The PDK used here is IHP SG13G2 with a modified .lib file: the timing, capacitance and power values were changed, while the .lef, .gds and wire RC files are unchanged. All results below are for the modified .lib, and differ from what the original PDK gives.

<file path="config.mk">
export PLATFORM = ihp-sg13g2
export DESIGN_NAME = cordic_rr_sched
export DESIGN_NICKNAME = d
export VERILOG_FILES = /design/src/rtl/cordic_rr_sched.sv
export SDC_FILE = /design/constraint.sdc
export NUM_CORES = 1
export LEC_CHECK = 0
export BUFFER_PORTS_ARGS = -buffer_cell sg13g2_buf_4
export CORE_MARGIN = 18
export CORE_UTILIZATION = 51
export DETAILED_ROUTE_END_ITERATION = 10
export GPL_TIMING_DRIVEN = 0
export LIB_FILES = /design/modified/sg13g2_stdcell_typ_1p20V_25C.lib
export PLACE_DENSITY = 0.82
export SETUP_SLACK_MARGIN = 0.3
export SYNTH_ARGS = -nofsm -noshare
export SYNTH_HDL_FRONTEND = slang
export SYNTH_SLANG_ARGS = --single-unit
</file>
<file path="constraint.sdc">
create_clock -name clk -period 1.01 [get_ports clk]
set_input_delay 0.0505 -clock clk [delete_from_list [all_inputs] [get_ports clk]]
set_output_delay 0.0505 -clock clk [all_outputs]
set_load 0.02 [all_outputs]
</file>
<file path="src/rtl/cordic_rr_sched.sv">
// Round-robin front end that shares one iterative CORDIC rotator among N requesters.
// Jobs are issued one at a time; a watchdog aborts a job if the rotator never finishes.
module cordic_rr_sched #(
  parameter int N       = 4,
  parameter int DW      = 16,
  parameter int TIMEOUT = 31
) (
  input  logic                 clk,
  input  logic                 reset,
  input  logic [N-1:0]         req_valid,
  output logic [N-1:0]         req_ready,
  input  logic [N*DW-1:0]      req_v0,
  input  logic [N*DW-1:0]      req_v1,
  input  logic [N*DW-1:0]      req_angle,
  output logic                 rsp_valid,
  output logic [$clog2(N)-1:0] rsp_id,
  output logic [DW-1:0]        rsp_v0,
  output logic [DW-1:0]        rsp_v1,
  output logic                 rsp_err,
  output logic                 co_start,
  output logic [DW-1:0]        co_v0,
  output logic [DW-1:0]        co_v1,
  output logic [DW-1:0]        co_angle,
  input  logic                 co_ready,
  input  logic [DW-1:0]        co_v0_o,
  input  logic [DW-1:0]        co_v1_o,
  output logic                 busy
);
  localparam int          IW = $clog2(N);
  localparam int          WW = $clog2(TIMEOUT + 1);
  localparam int unsigned NU = N;

  localparam logic [2:0] S_IDLE    = 3'd0;
  localparam logic [2:0] S_ISSUE   = 3'd1;
  localparam logic [2:0] S_WAIT_LO = 3'd2;
  localparam logic [2:0] S_WAIT_HI = 3'd3;
  localparam logic [2:0] S_RESP    = 3'd4;

  logic [2:0]    state;
  logic [IW-1:0] ptr;
  logic [IW-1:0] grant_idx;
  logic [IW-1:0] cand;
  logic          grant_any;
  logic          grant_fire;
  logic [WW-1:0] wdog;
  logic          wdog_hit;
  logic [DW-1:0] gv0;
  logic [DW-1:0] gv1;
  logic [DW-1:0] gang;

  // Scan starts one past the last winner so every requester gets a turn within N jobs.
  always_comb begin
    grant_any = 1'b0;
    grant_idx = '0;
    cand      = '0;
    for (int unsigned k = 1; k <= NU; k++) begin
      cand = IW'((32'(ptr) + k) % NU);
      if (!grant_any && req_valid[cand]) begin
        grant_any = 1'b1;
        grant_idx = cand;
      end
    end
  end

  always_comb begin
    gv0  = '0;
    gv1  = '0;
    gang = '0;
    for (int unsigned i = 0; i < NU; i++) begin
      if (grant_idx == IW'(i)) begin
        gv0  = req_v0[i*DW +: DW];
        gv1  = req_v1[i*DW +: DW];
        gang = req_angle[i*DW +: DW];
      end
    end
  end

  assign grant_fire = (state == S_IDLE) && co_ready && grant_any && !reset;
  assign wdog_hit   = (wdog == WW'(TIMEOUT - 1));

  always_comb begin
    req_ready = '0;
    for (int unsigned i = 0; i < NU; i++) begin
      req_ready[i] = grant_fire && (grant_idx == IW'(i));
    end
  end

  assign co_start  = (state == S_ISSUE);
  assign rsp_valid = (state == S_RESP);
  assign busy      = (state != S_IDLE);

  always_ff @(posedge clk) begin
    if (reset) begin
      state    <= S_IDLE;
      ptr      <= IW'(N - 1);
      wdog     <= '0;
      rsp_id   <= '0;
      rsp_v0   <= '0;
      rsp_v1   <= '0;
      rsp_err  <= 1'b0;
      co_v0    <= '0;
      co_v1    <= '0;
      co_angle <= '0;
    end else begin
      case (state)
        S_IDLE: begin
          if (grant_fire) begin
            ptr      <= grant_idx;
            rsp_id   <= grant_idx;
            co_v0    <= gv0;
            co_v1    <= gv1;
            co_angle <= gang;
            rsp_err  <= 1'b0;
            state    <= S_ISSUE;
          end
        end
        S_ISSUE: begin
          wdog  <= '0;
          state <= S_WAIT_LO;
        end
        S_WAIT_LO: begin
          wdog <= wdog + WW'(1);
          if (wdog_hit) begin
            rsp_err <= 1'b1;
            rsp_v0  <= '0;
            rsp_v1  <= '0;
            state   <= S_RESP;
          end else if (!co_ready) begin
            state <= S_WAIT_HI;
          end
        end
        S_WAIT_HI: begin
          wdog <= wdog + WW'(1);
          // A result arriving on the final watchdog cycle still wins over the abort.
          if (co_ready) begin
            rsp_v0 <= co_v0_o;
            rsp_v1 <= co_v1_o;
            state  <= S_RESP;
          end else if (wdog_hit) begin
            rsp_err <= 1'b1;
            rsp_v0  <= '0;
            rsp_v1  <= '0;
            state   <= S_RESP;
          end
        end
        S_RESP: begin
          rsp_err <= 1'b0;
          state   <= S_IDLE;
        end
        default: state <= S_IDLE;
      endcase
    end
  end

endmodule

</file>
<file path="ihp-sg13g2_excerpts/config.mk">
# Some lines of ihp-sg13g2/config.mk
# A value set with ?= is a default, which the design's own settings replace.
export DONT_USE_CELLS += \
sg13g2_lgcp_1 \
sg13g2_sighold \
sg13g2_slgcp_1 \
sg13g2_dfrbp_2
export CORE_MARGIN ?= 17.5
export PLACE_DENSITY ?= 0.65
export MIN_ROUTING_LAYER    ?= Metal2
export MAX_ROUTING_LAYER    ?= Metal5
</file>
<file path="ihp-sg13g2_excerpts/tech.lef">
# Some lines of ihp-sg13g2/lef/sg13g2_tech.lef
LAYER Metal2
  TYPE ROUTING ;
  DIRECTION VERTICAL ;
  PITCH 0.48 ;
  WIDTH 0.20 ;
END Metal2
LAYER Metal3
  TYPE ROUTING ;
  DIRECTION HORIZONTAL ;
  PITCH 0.42 ;
  WIDTH 0.20 ;
END Metal3
LAYER Metal4
  TYPE ROUTING ;
  DIRECTION VERTICAL ;
  PITCH 0.48 ;
  WIDTH 0.20 ;
END Metal4
LAYER Metal5
  TYPE ROUTING ;
  DIRECTION HORIZONTAL ;
  PITCH 0.42 ;
  WIDTH 0.20 ;
END Metal5
# Some lines of ihp-sg13g2/lef/sg13g2_stdcell.lef
SITE CoreSite
  CLASS CORE ;
  SIZE 0.48 BY 3.78 ;
END CoreSite
</file>
<file path="ihp-sg13g2_excerpts/setRC.tcl">
# Some lines of ihp-sg13g2/setRC.tcl
# kohm/um and pF/um, for estimates until the routed wires are extracted.
set_layer_rc -layer Metal2 -resistance 2.53519E-03 -capacitance 1.69121E-04
set_layer_rc -layer Metal3 -resistance 1.54329E-03 -capacitance 1.82832E-04
set_layer_rc -layer Metal4 -resistance 6.31424E-04 -capacitance 1.66454E-04
set_layer_rc -layer Metal5 -resistance 6.84051E-04 -capacitance 8.57431E-05
set_wire_rc -signal -resistance 2.07259E-03 -capacitance 1.73072E-04
set_wire_rc -clock -resistance 2.48603E-03 -capacitance 1.44812E-04
</file>
<file path="ihp-sg13g2_excerpts/modified/cells.lib">
/* Modified .lib (not the original IHP SG13G2 values) */
/* Excerpt of the modified library that the flow read. Cells: for some kinds of gate, the type with
   the most total area after synthesis (run 1). The tables are samples, cut to their first index
   points. Other cells, attributes and tables are omitted. */
/* /design/modified/sg13g2_stdcell_typ_1p20V_25C.lib (modified) */
library (sg13g2_stdcell_typ_1p20V_25C) {
  delay_model : table_lookup;
  capacitive_load_unit (1,pf);
  leakage_power_unit : "1pW";
  time_unit : "1ns";
  voltage_unit : "1V";
  input_threshold_pct_fall : 50;
  input_threshold_pct_rise : 50;
  nom_voltage : 1.2;
  output_threshold_pct_fall : 50;
  output_threshold_pct_rise : 50;
  slew_lower_threshold_pct_fall : 20;
  slew_lower_threshold_pct_rise : 20;
  slew_upper_threshold_pct_fall : 80;
  slew_upper_threshold_pct_rise : 80;
  power_lut_template (POWER_7x7ds1) {
    variable_1 : input_transition_time;
    variable_2 : total_output_net_capacitance;
  }
  lu_table_template (TIMING_DELAY_7x7ds1) {
    variable_1 : input_net_transition;
    variable_2 : total_output_net_capacitance;
  }
  power_lut_template (passive_POWER_7x1ds1) {
    variable_1 : input_transition_time;
  }
  cell (sg13g2_a221oi_1) {
    area : 14.5152;
    cell_leakage_power : 205.213;
    pin (Y) {
      direction : "output";
      function : "!((A1*A2)+(B1*B2)+C1)";
      timing () {
        related_pin : "A1";
        timing_sense : negative_unate;
        timing_type : combinational;
        cell_rise (TIMING_DELAY_7x7ds1) {
          index_1 ("0.0186, 0.0966");
          index_2 ("0.001, 0.0234");
          values ( \
            "0.0736851, 0.212071", \
            "0.0932445, 0.233082" \
          );
        }
      }
      internal_power () {
        related_pin : "C1";
        rise_power (POWER_7x7ds1) {
          index_1 ("0.0186, 0.0966");
          index_2 ("0.001, 0.0234, 0.039");
          values ( \
            "0.00443906, 0.00481125, 0.00481249", \
            "0.00426839, 0.00452659, 0.00456779" \
          );
        }
      }
    }
    pin (A1) {
      direction : "input";
      capacitance : 0.00228424;
      rise_capacitance : 0.00226476;
      fall_capacitance : 0.00230372;
    }
    pin (A2) {
      direction : "input";
      capacitance : 0.0023119;
      rise_capacitance : 0.00234909;
      fall_capacitance : 0.00227473;
    }
    pin (B1) {
      direction : "input";
      capacitance : 0.00225189;
      rise_capacitance : 0.00224548;
      fall_capacitance : 0.00225829;
    }
    pin (B2) {
      direction : "input";
      capacitance : 0.00232585;
      rise_capacitance : 0.00237564;
      fall_capacitance : 0.00227607;
    }
    pin (C1) {
      direction : "input";
      capacitance : 0.00219904;
      rise_capacitance : 0.00225869;
      fall_capacitance : 0.00213939;
    }
  }
  cell (sg13g2_and3_1) {
    area : 12.7008;
    cell_leakage_power : 156.928;
    pin (X) {
      direction : "output";
      function : "(A*B*C)";
      timing () {
        related_pin : "A";
        timing_sense : positive_unate;
        timing_type : combinational;
        cell_rise (TIMING_DELAY_7x7ds1) {
          index_1 ("0.0186, 0.0966, 0.174");
          index_2 ("0.001, 0.0234");
          values ( \
            "0.0683243, 0.125786", \
            "0.092492, 0.150342", \
            "0.110085, 0.169102" \
          );
        }
      }
      internal_power () {
        related_pin : "C";
        rise_power (POWER_7x7ds1) {
          index_1 ("0.0186, 0.0966");
          index_2 ("0.001, 0.0234, 0.039");
          values ( \
            "0.015253, 0.0157985, 0.0158225", \
            "0.0149229, 0.0154715, 0.0154887" \
          );
        }
      }
    }
    pin (A) {
      direction : "input";
      capacitance : 0.00210465;
      rise_capacitance : 0.00209874;
      fall_capacitance : 0.00211055;
    }
    pin (B) {
      direction : "input";
      capacitance : 0.00208696;
      rise_capacitance : 0.00212192;
      fall_capacitance : 0.002052;
    }
    pin (C) {
      direction : "input";
      capacitance : 0.00209366;
      rise_capacitance : 0.00213859;
      fall_capacitance : 0.00204873;
    }
  }
  cell (sg13g2_buf_8) {
    area : 23.5872;
    cell_leakage_power : 1219.13;
    pin (X) {
      direction : "output";
      function : "A";
      timing () {
        related_pin : "A";
        timing_sense : positive_unate;
        timing_type : combinational;
        cell_rise (TIMING_DELAY_7x7ds1) {
          index_1 ("0.0186, 0.0966");
          index_2 ("0.001, 0.1872");
          values ( \
            "0.0581052, 0.133859", \
            "0.0974256, 0.174403" \
          );
        }
      }
    }
    pin (A) {
      direction : "input";
      capacitance : 0.00693828;
      rise_capacitance : 0.00705417;
      fall_capacitance : 0.0068224;
    }
  }
  cell (sg13g2_dfrbpq_1) {
    area : 48.9888;
    cell_leakage_power : 980.191;
    pin (Q) {
      direction : "output";
      function : "IQ";
      timing () {
        related_pin : "CLK";
        timing_sense : non_unate;
        timing_type : rising_edge;
        cell_rise (TIMING_DELAY_7x7ds1) {
          index_1 ("0.0186, 0.0966, 0.174");
          index_2 ("0.001, 0.0234");
          values ( \
            "0.114108, 0.161736", \
            "0.141535, 0.189582", \
            "0.160273, 0.208232" \
          );
        }
      }
    }
    pin (CLK) {
      direction : "input";
      capacitance : 0.00268659;
      rise_capacitance : 0.00288027;
      fall_capacitance : 0.00246063;
      internal_power () {
        rise_power (passive_POWER_7x1ds1) {
          index_1 ("0.0186, 0.0966");
          values ( \
            "0.0149132, 0.0143917" \
          );
        }
      }
    }
    pin (D) {
      direction : "input";
      capacitance : 0.00137703;
      rise_capacitance : 0.00136724;
      fall_capacitance : 0.00138683;
    }
    pin (RESET_B) {
      direction : "input";
      capacitance : 0.00493406;
      rise_capacitance : 0.00494369;
      fall_capacitance : 0.00492603;
    }
    ff (IQ,IQN) {
      clear : "RESET_B'";
      clocked_on : "CLK";
      next_state : "D";
    }
  }
  cell (sg13g2_inv_1) {
    area : 5.4432;
    cell_leakage_power : 133.567;
    pin (Y) {
      direction : "output";
      function : "!(A)";
      timing () {
        related_pin : "A";
        timing_sense : negative_unate;
        timing_type : combinational;
        cell_rise (TIMING_DELAY_7x7ds1) {
          index_1 ("0.0186, 0.0966");
          index_2 ("0.001, 0.0234, 0.039");
          values ( \
            "0.0215929, 0.0891417, 0.134544", \
            "0.0418251, 0.133748, 0.180959" \
          );
        }
      }
    }
    pin (A) {
      direction : "input";
      capacitance : 0.00194987;
      rise_capacitance : 0.00198506;
      fall_capacitance : 0.00191468;
    }
  }
  cell (sg13g2_mux2_1) {
    area : 18.144;
    cell_leakage_power : 317.777;
    pin (X) {
      direction : "output";
      function : "(!S*A0)+(S*A1)";
      timing () {
        related_pin : "A0";
        timing_sense : positive_unate;
        timing_type : combinational;
        cell_rise (TIMING_DELAY_7x7ds1) {
          index_1 ("0.0186, 0.0966");
          index_2 ("0.001, 0.0234");
          values ( \
            "0.0458799, 0.0868911", \
            "0.0665036, 0.107708" \
          );
        }
      }
    }
    pin (A0) {
      direction : "input";
      capacitance : 0.00222444;
      rise_capacitance : 0.00225841;
      fall_capacitance : 0.00219046;
    }
    pin (A1) {
      direction : "input";
      capacitance : 0.00230769;
      rise_capacitance : 0.00234152;
      fall_capacitance : 0.00227386;
    }
    pin (S) {
      direction : "input";
      capacitance : 0.00404025;
      rise_capacitance : 0.00407727;
      fall_capacitance : 0.00400322;
    }
  }
  cell (sg13g2_nand2_1) {
    area : 7.2576;
    cell_leakage_power : 147.867;
    pin (Y) {
      direction : "output";
      function : "!(A*B)";
      timing () {
        related_pin : "A";
        timing_sense : negative_unate;
        timing_type : combinational;
        cell_rise (TIMING_DELAY_7x7ds1) {
          index_1 ("0.0186, 0.0966, 0.174");
          index_2 ("0.001, 0.0234, 0.039");
          values ( \
            "0.0224908, 0.0859917, 0.128795", \
            "0.0432685, 0.128218, 0.172548", \
            "0.0536375, 0.161675, 0.2113" \
          );
        }
      }
    }
    pin (A) {
      direction : "input";
      capacitance : 0.00222217;
      rise_capacitance : 0.00225428;
      fall_capacitance : 0.00219005;
    }
    pin (B) {
      direction : "input";
      capacitance : 0.00229315;
      rise_capacitance : 0.00238394;
      fall_capacitance : 0.00220235;
    }
  }
  cell (sg13g2_nor2b_1) {
    area : 9.072;
    cell_leakage_power : 263.121;
    pin (Y) {
      direction : "output";
      function : "!(A+!B_N)";
      timing () {
        related_pin : "A";
        timing_sense : negative_unate;
        timing_type : combinational;
        cell_rise (TIMING_DELAY_7x7ds1) {
          index_1 ("0.0186, 0.0966, 0.174");
          index_2 ("0.001, 0.0234, 0.039");
          values ( \
            "0.0339091, 0.161364, 0.247926", \
            "0.0559239, 0.195226, 0.281897", \
            "0.0677916, 0.22733, 0.315369" \
          );
        }
      }
    }
    pin (A) {
      direction : "input";
      capacitance : 0.00271884;
      rise_capacitance : 0.00278756;
      fall_capacitance : 0.00265011;
    }
    pin (B_N) {
      direction : "input";
      capacitance : 0.00210731;
      rise_capacitance : 0.0021354;
      fall_capacitance : 0.00207924;
    }
  }
  cell (sg13g2_o21ai_1) {
    area : 9.072;
    cell_leakage_power : 265.944;
    pin (Y) {
      direction : "output";
      function : "!((A1+A2)*B1)";
      timing () {
        related_pin : "A1";
        timing_sense : negative_unate;
        timing_type : combinational;
        cell_rise (TIMING_DELAY_7x7ds1) {
          index_1 ("0.0186, 0.0966");
          index_2 ("0.001, 0.0234");
          values ( \
            "0.0461206, 0.154303", \
            "0.0657903, 0.176662" \
          );
        }
      }
    }
    pin (A1) {
      direction : "input";
      capacitance : 0.00252866;
      rise_capacitance : 0.00259813;
      fall_capacitance : 0.00245919;
    }
    pin (A2) {
      direction : "input";
      capacitance : 0.00250545;
      rise_capacitance : 0.00264566;
      fall_capacitance : 0.00236525;
    }
    pin (B1) {
      direction : "input";
      capacitance : 0.00240722;
      rise_capacitance : 0.00247472;
      fall_capacitance : 0.00233973;
    }
  }
  cell (sg13g2_or2_1) {
    area : 9.072;
    cell_leakage_power : 121.789;
    pin (X) {
      direction : "output";
      function : "(A+B)";
      timing () {
        related_pin : "A";
        timing_sense : positive_unate;
        timing_type : combinational;
        cell_rise (TIMING_DELAY_7x7ds1) {
          index_1 ("0.0186, 0.0966, 0.174");
          index_2 ("0.001, 0.0234");
          values ( \
            "0.047348, 0.102766", \
            "0.0785655, 0.134424", \
            "0.0986975, 0.155286" \
          );
        }
      }
    }
    pin (A) {
      direction : "input";
      capacitance : 0.00195031;
      rise_capacitance : 0.00194285;
      fall_capacitance : 0.00195777;
    }
    pin (B) {
      direction : "input";
      capacitance : 0.00181472;
      rise_capacitance : 0.00185568;
      fall_capacitance : 0.00177376;
    }
  }
  cell (sg13g2_tiehi) {
    area : 7.2576;
    cell_leakage_power : 109.745;
    pin (L_HI) {
      direction : "output";
      function : "1";
    }
  }
}
</file>
Results with the modified .lib:
# [Cells and area after synthesis (run 1), for the excerpt's cell types]
[synth_cells_by_type] cell_type="dfrbpq_1" count=93 area_um2=4556.0
[synth_cells_by_type] cell_type="a221oi_1" count=146 area_um2=2119.2
[synth_cells_by_type] cell_type="and3_1" count=48 area_um2=609.6
[synth_cells_by_type] cell_type="o21ai_1" count=55 area_um2=499.0
[synth_cells_by_type] cell_type="nor2b_1" count=52 area_um2=471.7
[synth_cells_by_type] cell_type="buf_8" count=18 area_um2=424.6
[synth_cells_by_type] cell_type="inv_1" count=55 area_um2=299.4
[synth_cells_by_type] cell_type="nand2_1" count=13 area_um2=94.3
[synth_cells_by_type] cell_type="mux2_1" count=2 area_um2=36.3
[synth_cells_by_type] cell_type="or2_1" count=4 area_um2=36.3
[synth_cells_by_type] cell_type="tiehi" count=1 area_um2=7.3
[synth_cells_by_type] cell_type="types not in the excerpt (21)" count=367 area_um2=3667.3
[synth_cells_by_type] cell_type="total" count=854 area_um2=12821.0

Results with the modified .lib:
==> results by group, run 1 <==
Run status
  – Status: did not finish
  – Failed at: clock tree synthesis (4_1_cts)
  – Err: [ERROR DPL-0038] Utilization greater than 100%, impossible to legalize

Floorplan
  – Initial core utilization: 52.4%
  – Row Count: 41
  – Die Y: 195 um
  – Die W: 195 um
  – Io pins: 321

Placed design
  – DP Wirelength: 35900 um
  – IO buf count: 316
  – Dpl ws: -626 ps
  – Global placement routability congestion: 0.587

Yosys
  – Synth warn: 1
  – Cell count after synthesis: 854
  – Yosys top cell area share: 35.5%
  – Register area share after synthesis: 35.5%
  – Top FF cell, synth: dfrbpq_1
  – Top cells by area, synth: dfrbpq_1 (36%), a221oi_1 (17%), a21oi_1 (7.1%)
  – Unique cell type count in the Yosys netlist: 32
  – Mean Syn Cell Area: 15.0 um^2
  – Area of the mapped netlist: 12800 um^2
  – Most common cell in the netlist: a221oi_1
  – Top cell type by total area after synthesis: dfrbpq_1
  – Seq cells post-synth: 93
  – Commonest cells post-synth: a221oi_1 (146), a21oi_1 (100), dfrbpq_1 (93), a21o_1 (56)

CTS
  – CTS Hold Bufs: 141
  – Postcts setup bufs: 68
  – Post-CTS Resized: 255
  – Clock sinks: 93
  – CTS H-tree depth: 4
  – Root Driver: buf_8
  – CTS max path bufs: 2
  – Num CTS Buffers: 17
metrics by stage:
step / setup TNS [ps] / util (%) / cell area [um^2] / cells / hold WS, ps
floorplan: 0 / - / 13800 / 946 / 143
global placement: -34.5 / 75.3 / 18400 / 1262 / 199
detailed placement: -29200 / 78.3 / 19200 / 1364 / 203
kinds of logic after synthesis:
logic type | count (synthesis) | synth area share (%)
other | 1 | 0.0566
flip-flops | 93 | 35.5
AO/OA/AOI/OAI | 395 | 36.3
multiplexers | 2 | 0.283
AND/OR/NAND/NOR | 191 | 14.3
buffers and inverters | 172 | 13.5
==> inputs of run 2 (changes only) <==
--- a/config.mk
+++ b/config.mk
@@ -7,12 +7,11 @@
 export LEC_CHECK = 0
 export BUFFER_PORTS_ARGS = -buffer_cell sg13g2_buf_4
 export CORE_MARGIN = 18
-export CORE_UTILIZATION = 51
+export CORE_UTILIZATION = 40
 export DETAILED_ROUTE_END_ITERATION = 10
 export GPL_TIMING_DRIVEN = 0
 export LIB_FILES = /design/modified/sg13g2_stdcell_typ_1p20V_25C.lib
-export PLACE_DENSITY = 0.82
-export SETUP_SLACK_MARGIN = 0.3
+export PLACE_DENSITY_LB_ADDON = 0.15
 export SYNTH_ARGS = -nofsm -noshare
 export SYNTH_HDL_FRONTEND = slang
 export SYNTH_SLANG_ARGS = --single-unit
Results with the modified .lib:
==> results by group, run 2 <==
Global route
  – Global routing's busiest layer: Metal2
  – Metal4 Use GR: 0.834%
  – First-pass GRT wire length: 74500 um
  – Gr ovfl total: 0
  – Metal3 Use GR: 21.6%
  – GR Util All Layers: 14.6%
  – Number of global-route vias before repair: 9693
  – Metal2 Use GR: 37.6%
  – Pin count of the biggest net entering global routing: 17
  – Initial antenna violation count: 0

Critical path
  – WP data arrival: 1210 ps
  – Critical-path maximum fanout: 6
  – Critical R2R Launch: ptr[1]
  – Cells along the critical path: buf_16 -> buf_16 -> buf_16 -> and2_1 -> o21ai_1 -> nand2_2 -> buf_8 -> buf_16 -> and2_1 -> buf_8
  – Worst path slowest cell: dfrbpq_2
  – Crit path top cell by count: buf_16
  – Element type at the critical path end: primary output
  – Crit start category: flip-flop
  – Critical path class: flip-flop to primary output
  – Crit path buffers/inverters: 6
  – Worst EP required: 960 ps
  – Slowest stage delay, CP: 150 ps
  – CP top delay family: buffers and inverters
  – Beginning of the critical path: ptr[1]

CTS
  – Worst-Skew Late Latency: 290 ps
  – Clock sinks: 93 (unchanged)
  – CTS H-tree depth: 4 (unchanged)
  – TritonCTS clock tree: done
  – Num CTS Buffers: 17 (unchanged)
  – Clock slew at reported path FFs: 30 ps
  – Root Driver: buf_8 (unchanged)
  – CTS max path bufs: 2 (unchanged)

STA
  – Worst slew margin: 90.4%
  – Max Fclk: 794 MHz
  – Setup violators final: 51
  – Max-slew violations: 0
  – Fin crit period: 1260 ps
  – Final Cycle Share: 125%
  – Max-fanout violation count: 1
  – Final WS setup: -249 ps
  – Final hold vios: 0
  – RSZ-0062 raised after global routing: true
  – Worst-margin pin slew: 240 ps
  – WHS: 12.4 ps
  – Layout Skew: 3.70 ps

Floorplan
  – Die Y: 215 um (was 195 um)
  – Io pins: 321 (unchanged)
  – Initial core utilization: 40.4% (was 52.4%)
  – Die area: 46200 um^2
  – Tapcell count: 0
  – Core area: 31700 um^2
  – Row Count: 47 (was 41)
  – Die W: 215 um (was 195 um)

Run status
  – Status: finished, violations left (was did not finish)
  – Failing checks: max-fanout violations, negative setup slack

Placed design
  – Post-placement cell area: 18800 um^2 (was 19200 um^2)
  – Global placement routability congestion: 0.589 (was 0.587)
  – DP Wirelength: 37900 um (was 35900 um)
  – IO buf count: 316 (unchanged)
  – Placed instance count: 1364 (unchanged)

Yosys
  – Yosys top cell area share: 35.5% (unchanged)
  – Top cells by area, synth: dfrbpq_1 (36%), a221oi_1 (17%), a21oi_1 (7.1%) (unchanged)
  – Commonest cells post-synth: a221oi_1 (146), a21oi_1 (100), dfrbpq_1 (93), a21o_1 (56) (unchanged)
  – Cell count after synthesis: 854 (unchanged)
  – Register area share after synthesis: 35.5% (unchanged)
  – Top FF cell, synth: dfrbpq_1 (unchanged)
  – Synth warn: 1 (unchanged)
  – Mean Syn Cell Area: 15.0 um^2 (unchanged)
  – Area of the mapped netlist: 12800 um^2 (unchanged)
  – Top cell type by total area after synthesis: dfrbpq_1 (unchanged)
  – Seq cells post-synth: 93 (unchanged)
  – Most common cell in the netlist: a221oi_1 (unchanged)
  – Unique cell type count in the Yosys netlist: 32 (unchanged)

Layout
  – Nets@finish: 1804
  – ANT cells: 0
  – Area grow syn2layout: 92.7%
  – Commonest cells after routing, fill and taps aside: buf_4 (325), a221oi_1 (146), dlygate4sd3_1 (137)
  – Finished Cell Area: 24700 um^2
  – Commonest non-fill, non-tap cell in the layout: buf_4
  – Share of cells above drive strength 1: 34.3%
  – Fin util: 77.9%
  – Layout Cells excl Fill: 1574

Pwr
  – Total power: 0.0154 W
  – PwrDens: 623 nW/um^2
  – Leak: 1370 nW
  – VDD IR-drop max: 11.3 mV

Worst hold path
  – HP Class: input port to flip-flop
  – Hold Path Origin: req_v1[43]

Routing
  – Post-route DRC: 0
  – DR iter-0 viols: 800
  – WL final: 52000 um
  – Drt wl/cell: 33.1 um
  – Via count: 9683
  – Vias per cell: 6.15
  – Final ANT Viol Nets: 0
  – DR pass1 iterations: 5

Flow run
  – Max cap viols: 0
==> run 2: cell counts after synthesis <==
No cell type changed its count.
==> run 2: worst min-delay path: cells and delay by family <==
family                 cells  cell delay [ps]
AO/OA/AOI/OAI              4              140
buffers and inverters      2               90
==> run 2: cell families after synthesis <==
logic type | count (synthesis) | synth area share [%]
and+or+nand+nor | 191 | 14.3
buffers and inverters | 172 | 13.5
muxes | 2 | 0.283
other | 1 | 0.0566
AOI/OAI and AO/OA | 395 | 36.3
DFF | 93 | 35.5
==> run 2: final timing paths <==
kind,cells past startpoint,end,slack (ps)
worst max-delay path,10,req_ready[1],-250
worst min register to register,2,co_angle[11],210
worst min-delay path,6,co_v1[11],10
worst max register to register,12,co_angle[2],-240
==> run 2: layout make-up <==
class | count | area, um^2
flip-flops and latches | 93 | 4570
repair buffers | 619 | 9820
plain buffers | 105 | 1920
tie cells | 93 | 675
multi-input cells | 588 | 6620
clock buffers | 20 | 793
fillers | 1211 | 7010
inverters | 56 | 318
==> run 2: power breakdown <==
part | internal [W] | switching (W) | total (W)
Sequential | 0.00718 | 0.0000879 | 0.00727
Clock | 0.00284 | 0.00115 | 0.00399
Combinational | 0.00268 | 0.00147 | 0.00415
==> run 2: routing by layer <==
layer   vias to the layer above  wire length, um  part of all wire [%]
Metal3                      481            21800                    42
Metal4                        4             3660                   7.0
Metal1                     4646                -                     -
Metal2                     4552            26500                    51
Metal5                        -               24                 0.046
==> run 2: what timing repair did <==
action / in CTS / in global routing
setup endpoints to repair: 85 / 83
hold endpoints to repair: 83 / 4
hold buffers: 132 / 5
pin swaps: 39 / 34
gates resized for setup: 258 / 85
setup buffers: 53 / 22
==> run 2: through the flow <==
stage	worst slack, ps	setup TNS [ps]
5_1_grt	-316	-8780
2_1_floorplan	169	0
3_5_place_dp	-615	-29400
6_report	-249	-6700
4_1_cts	-185	-3480
3_3_place_gp	-43.1	-245
Note: power is estimated with default switching activity, not from simulation.
==> inputs of run 3 (changes only) <==
==> constraint.sdc (replaced) <==
create_clock -name clk -period 1.1 [get_ports clk]
set_input_delay 0.055 -clock clk [delete_from_list [all_inputs] [get_ports clk]]
set_output_delay 0.055 -clock clk [all_outputs]
set_load 0.02 [all_outputs]
Results with the modified .lib:
==> results by group, run 3 (synthesized netlist as in run 2, its figures left out) <==
Run status
  – Status: finished, violations left (unchanged)
  – Failing checks: max-fanout violations, negative setup slack (unchanged)

Pwr
  – Leak: 1440 nW (was 1370 nW)
  – VDD IR-drop max: 13.6 mV (was 11.3 mV)
  – PwrDens: 585 nW/um^2 (was 623 nW/um^2)
  – Total power: 0.0137 W (was 0.0154 W)

STA
  – Final Cycle Share: 108%
  – Max Fclk: 843 MHz
  – Setup violators final: 4 (was 51)
  – Worst slew margin: 91.1% (was 90.4%)
  – Final hold vios: 0 (unchanged)
  – Fin crit period: 1190 ps
  – RSZ-0062 raised after global routing: true (unchanged)
  – Max-slew violations: 0 (unchanged)
  – Max-fanout violation count: 1 (unchanged)
  – Worst-margin pin slew: 223 ps (was 240 ps)
  – Layout Skew: 3.74 ps (was 3.70 ps)
  – Final WS setup: -86.9 ps (was -249 ps)
  – Final setup TNS: -324 ps (was -6700 ps)

Routing
  – Vias per cell: 6.13 (was 6.15)
  – DR pass1 iterations: 5 (unchanged)
  – WL final: 50300 um (was 52000 um)
  – Via count: 9509 (was 9683)
  – Drt wl/cell: 32.5 um (was 33.1 um)
  – Post-route DRC: 0 (unchanged)
  – DR WL Metal4: 3230 um (was 3660 um)
  – Metal2 wire length: 25600 um (was 26500 um)
  – Routed wl Metal3: 21500 um (was 21800 um)
  – DR iter-0 viols: 783 (was 800)
  – Final ANT Viol Nets: 0 (unchanged)

Placed design
  – Placed instance count: 1364 (unchanged)
  – Global placement routability congestion: 0.589 (unchanged)
  – IO buf count: 316 (unchanged)
  – DP Wirelength: 37900 um (unchanged)

Global route
  – Pin count of the biggest net entering global routing: 17 (unchanged)
  – First-pass GRT wire length: 72800 um (was 74500 um)
  – GR Util All Layers: 14.2% (was 14.6%)
  – Number of global-route vias before repair: 9601 (was 9693)
  – Initial antenna violation count: 0 (unchanged)
  – Gr ovfl total: 0 (unchanged)

Layout
  – Nets@finish: 1780 (was 1804)
  – Area grow syn2layout: 82.8% (was 92.7%)
  – Layout Cells excl Fill: 1550 (was 1574)
  – ANT cells: 0 (unchanged)
  – Share of cells above drive strength 1: 32.7% (was 34.3%)
  – Commonest non-fill, non-tap cell in the layout: buf_4 (unchanged)
  – Commonest cells after routing, fill and taps aside: buf_4 (352), a221oi_1 (146), dlygate4sd3_1 (130) (was buf_4 (325), a221oi_1 (146), dlygate4sd3_1 (137))
  – Fin util: 73.9% (was 77.9%)

Worst hold path
  – HP Class: input port to flip-flop (unchanged)

Critical path
  – Worst EP required: 1040 ps (was 960 ps)
  – Crit path buffers/inverters: 6 (unchanged)
  – Crit path top cell by count: buf_16 (unchanged)
  – WP data arrival: 1130 ps (was 1210 ps)
  – CP top delay family: buffers and inverters (unchanged)
  – Cells along the critical path: buf_16 -> buf_16 -> buf_16 -> a21oi_1 -> buf_2 -> buf_8 -> nand2_2 -> nor2b_2 -> buf_8 (was buf_16 -> buf_16 -> buf_16 -> and2_1 -> o21ai_1 -> nand2_2 -> buf_8 -> buf_16 -> and2_1 -> buf_8)
  – Element type at the critical path end: primary output (unchanged)
  – Critical path class: flip-flop to primary output (unchanged)
  – Slowest stage delay, CP: 150 ps (about the same)
  – Crit start category: flip-flop (unchanged)
  – Critical-path maximum fanout: 7 (was 6)
  – Worst path slowest cell: dfrbpq_2 (unchanged)

Floorplan
  – Core area: 31700 um^2 (unchanged)
  – Die W: 215 um (unchanged)
  – Die Y: 215 um (unchanged)
  – Die area: 46200 um^2 (unchanged)
  – Tapcell count: 0 (unchanged)
  – Io pins: 321 (unchanged)
  – Initial core utilization: 40.4% (unchanged)
  – Row Count: 47 (unchanged)

CTS
  – Num CTS Buffers: 17 (unchanged)
  – Worst-Skew Late Latency: 290 ps (about the same)
  – CTS H-tree depth: 4 (unchanged)
  – CTS max path bufs: 2 (unchanged)
  – Clock sinks: 93 (unchanged)
  – Root Driver: buf_8 (unchanged)
  – TritonCTS clock tree: done (unchanged)
  – Clock slew at reported path FFs: 30 ps (about the same)

Flow run
  – Max cap viols: 0 (unchanged)
run 3: cell types whose count changed in the layout (fill, tap and decap cells not counted), moves of 7 or more:
cell,change
a21oi_2,-8
a21oi_1,+8
buf_16,-21
dlygate4sd3_1,-7
buf_4,+27
buf_8,-23
run 3: worst min-delay path, cell delays in order:
cell and delay [ps]:
buf_4 60, inv_1 30, a221oi_1 20, o21ai_1 20
a21o_1 70, a21oi_1 40
run 3: final timing paths:
path | startpoint | slack, ps | cells after the start | to
min reg2reg | co_angle[11] | 210 | 2 | co_angle[11]
max | ptr[1] | -90 | 9 | req_ready[3]
min | req_angle[37] | 20 | 6 | co_angle[5]
max reg2reg | ptr[1] | 10 | 11 | co_v1[11]
run 3: final cells by class:
type | count | area (um^2)
repair buffers | 589 | 8830
fillers | 1336 | 8280
multi-input cells | 588 | 6580
flip-flops and latches | 93 | 4560
plain buffers | 111 | 1680
clock buffers | 20 | 793
tie cells | 93 | 675
inverters | 56 | 316
run 3: per-layer routing:
layer / share of wire, % / global-route usage, %
Metal5: 0.0040 / 0
Metal4: 6.4 / 0.969
Metal3: 43 / 21.6
Metal2: 51 / 35.9
run 3: what timing repair did:
action	4_1_cts	5_1_grt
setup buffers	32	18
hold buffers	130	0
endpoints found under the setup margin	82	80
cloned	0	0
pin swaps	14	22
endpoints found under the hold margin	83	0
resized for setup	124	115
run 3: where the power goes:
part | total, W | internal [W] | switching, W
logic | 0.00338 | 0.00211 | 0.00127
registers | 0.00667 | 0.00659 | 0.0000783
clock network | 0.00367 | 0.00261 | 0.00106
total | 0.0137 | 0.0113 | 0.00241
run 3: stage by stage:
step / hold WS [ps] / instance area, um^2 / worst slack [ps]
after floorplan: 147 / 13500 / 254
after global placement: 200 / 18100 / 46.9
after detailed placement: 202 / 18800 / -525
after CTS: 3.80 / 22700 / -108
after global routing: 7.89 / 23400 / -158
final: 24.2 / 23400 / -86.9
==> inputs of run 4 (changes only) <==
==> constraint.sdc (replaced) <==
create_clock -name clk -period 1.5 [get_ports clk]
set_input_delay 0.075 -clock clk [delete_from_list [all_inputs] [get_ports clk]]
set_output_delay 0.075 -clock clk [all_outputs]
set_load 0.02 [all_outputs]
Results with the modified .lib:
==> results by group, run 4 (synthesized netlist as in run 2, its figures left out) <==
Run status
  – Status: finished, violations left (unchanged)
  – Failing checks: max-fanout violations (was max-fanout violations, negative setup slack)

Routing
  – WL final: 49100 um (was 50300 um)
  – DR WL Metal4: 2820 um (was 3230 um)
  – Metal2 wire length: 25200 um (was 25600 um)
  – Final ANT Viol Nets: 0 (unchanged)
  – Via count: 9263 (was 9509)
  – DR pass1 iterations: 5 (unchanged)
  – DR iter-0 viols: 637 (was 783)
  – Drt wl/cell: 32.3 um (was 32.5 um)
  – Routed wl Metal3: 21100 um (was 21500 um)
  – Vias per cell: 6.10 (was 6.13)
  – Post-route DRC: 0 (unchanged)

Placed design
  – Post-placement cell area: 18800 um^2 (unchanged)
  – DP Wirelength: 37900 um (unchanged)
  – Global placement routability congestion: 0.589 (unchanged)
  – Placed instance count: 1364 (unchanged)
  – IO buf count: 316 (unchanged)

STA
  – Fin crit period: 1430 ps
  – Max-fanout violation count: 1 (unchanged)
  – Worst slew margin: 89.8% (was 91.1%)
  – WHS: 43.2 ps (was 24.2 ps)
  – Final Cycle Share: 95.2%
  – Max Fclk: 700 MHz
  – Layout Skew: 3.14 ps (was 3.74 ps)
  – Setup violators final: 0 (was 4)
  – Max-slew violations: 0 (unchanged)
  – Worst-margin pin slew: 256 ps (was 223 ps)
  – Final hold vios: 0 (unchanged)

Layout
  – Nets@finish: 1749 (was 1780)
  – Layout Cells excl Fill: 1519 (was 1550)
  – Finished Cell Area: 22000 um^2 (was 23400 um^2)
  – Commonest cells after routing, fill and taps aside: buf_4 (341), a221oi_1 (146), buf_1 (136) (was buf_4 (352), a221oi_1 (146), dlygate4sd3_1 (130))
  – ANT cells: 0 (unchanged)
  – Commonest non-fill, non-tap cell in the layout: buf_4 (unchanged)
  – Fill cells: 1477 (was 1336)
  – Share of cells above drive strength 1: 28.4% (was 32.7%)
  – Area grow syn2layout: 71.3% (was 82.8%)

Pwr
  – NetSw: 0.00171 W (was 0.00241 W)
  – Net switching fraction of the power: 17.6% (about the same)
  – Total power: 0.00973 W (was 0.0137 W)
  – VDD IR-drop max: 9.55 mV (was 13.6 mV)
  – Internal power: 0.00802 W (was 0.0113 W)
  – Leak: 1520 nW (was 1440 nW)
  – Clock Power Share: 27.6% (was 26.7%)
  – PwrDens: 443 nW/um^2 (was 585 nW/um^2)
  – Reg power frac: 50.2% (was 48.6%)
  – Combinational power share: 22.2% (was 24.7%)

Floorplan
  – Initial core utilization: 40.4% (unchanged)
  – Die W: 215 um (unchanged)
  – Row Count: 47 (unchanged)
  – Die Y: 215 um (unchanged)
  – Io pins: 321 (unchanged)
  – Die area: 46200 um^2 (unchanged)
  – Core area: 31700 um^2 (unchanged)
  – Tapcell count: 0 (unchanged)

CTS
  – Clock slew at reported path FFs: 30 ps (about the same)
  – Clock sinks: 93 (unchanged)
  – Worst-Skew Late Latency: 280 ps (was 290 ps)
  – Root Driver: buf_8 (unchanged)
  – CTS max path bufs: 2 (unchanged)
  – TritonCTS clock tree: done (unchanged)
  – CTS H-tree depth: 4 (unchanged)
  – Num CTS Buffers: 17 (unchanged)

Global route
  – Initial antenna violation count: 0 (unchanged)
  – Gr ovfl total: 0 (unchanged)
  – Number of global-route vias before repair: 9413 (was 9601)
  – First-pass GRT wire length: 71200 um (was 72800 um)
  – GR Util All Layers: 13.9% (was 14.2%)
  – Pin count of the biggest net entering global routing: 17 (unchanged)

Critical path
  – Critical path class: input port to primary output (was flip-flop to primary output)
  – Crit start category: input port (was flip-flop)
  – Critical-path maximum fanout: 8 (was 7)
  – WP data arrival: 1350 ps (was 1130 ps)
  – Element type at the critical path end: primary output (unchanged)
  – Worst EP required: 1420 ps (was 1040 ps)

Worst hold path
  – HP Class: input port to flip-flop (unchanged)

Flow run
  – Max cap viols: 0 (unchanged)
run 4: cell count changes in the layout (fill, tap and decap cells not counted), sizes merged:
cell | previous run | this run
buf | 590 | 558
dlygate4sd3 | 130 | 131
run 4: routing by layer:
layer | track usage [%] | vias up | part of all wire, %
Metal1 | - | 4527 | -
Metal2 | 35.3 | 4361 | 51
Metal3 | 21.0 | 371 | 43
Metal4 | 0.710 | 4 | 5.7
Metal5 | 0 | - | 0.041
run 4: power groups by stage:
stage | sequential [W] | combinational, W | clock [W]
global placement | 0.00492 | 0.00171 | 0
finish | 0.00489 | 0.00216 | 0.00268
CTS | 0.00489 | 0.00210 | 0.00272
detailed placement | 0.00493 | 0.00184 | 0
floorplan | 0.00501 | 0.000760 | 0
global route | 0.00490 | 0.00231 | 0.00281
run 4: critical path, stage by stage:
cell           delay, ps
dlygate4sd3_1        380
buf_4                120
inv_4                 60
nand3_1              120
nor2_1               100
buf_8                120
buf_2                100
buf_4                120
and2_1                70
buf_4                100
run 4: final cells by class:
class / count / area (um^2) / share of cell area, %
Tie cell: 93 / 675 / 3.07
Inverter: 56 / 310 / 1.41
Timing Repair Buffer: 553 / 7630 / 34.7
Buffer: 116 / 1470 / 6.69
Clock buffer: 20 / 793 / 3.61
Sequential cell: 93 / 4560 / 20.7
Multi-Input combinational cell: 588 / 6540 / 29.8
run 4: worst paths after layout:
kind	from	to	slack, ps	depth (start not counted)
max	reset	req_ready[0]	70	10
min reg2reg	co_angle[11]	co_angle[11]	210	2
max reg2reg	ptr[1]	co_v0[3]	130	11
min	req_v1[35]	co_v1[3]	40	6
run 4: metrics by stage:
step | setup WS [ps] | TNS (ps) | util (%)
5_1_grt | -27.5 | -54.8 | 69.3
6_report | 71.8 | 0 | 69.3
3_3_place_gp | 447 | 0 | 57.0
2_1_floorplan | 634 | 0 | -
4_1_cts | 0.414 | 0 | 68.8
3_5_place_dp | -125 | -1670 | 59.3
run 4: what timing repair did:
item | in CTS | in global routing
gates resized for setup | 21 | 23
hold buffers | 131 | 0
cloned | 0 | 0
setup buffers | 0 | 4
endpoints found under the setup margin | 27 | 44
endpoints found under the hold margin | 83 | 0
pin swaps | 0 | 2
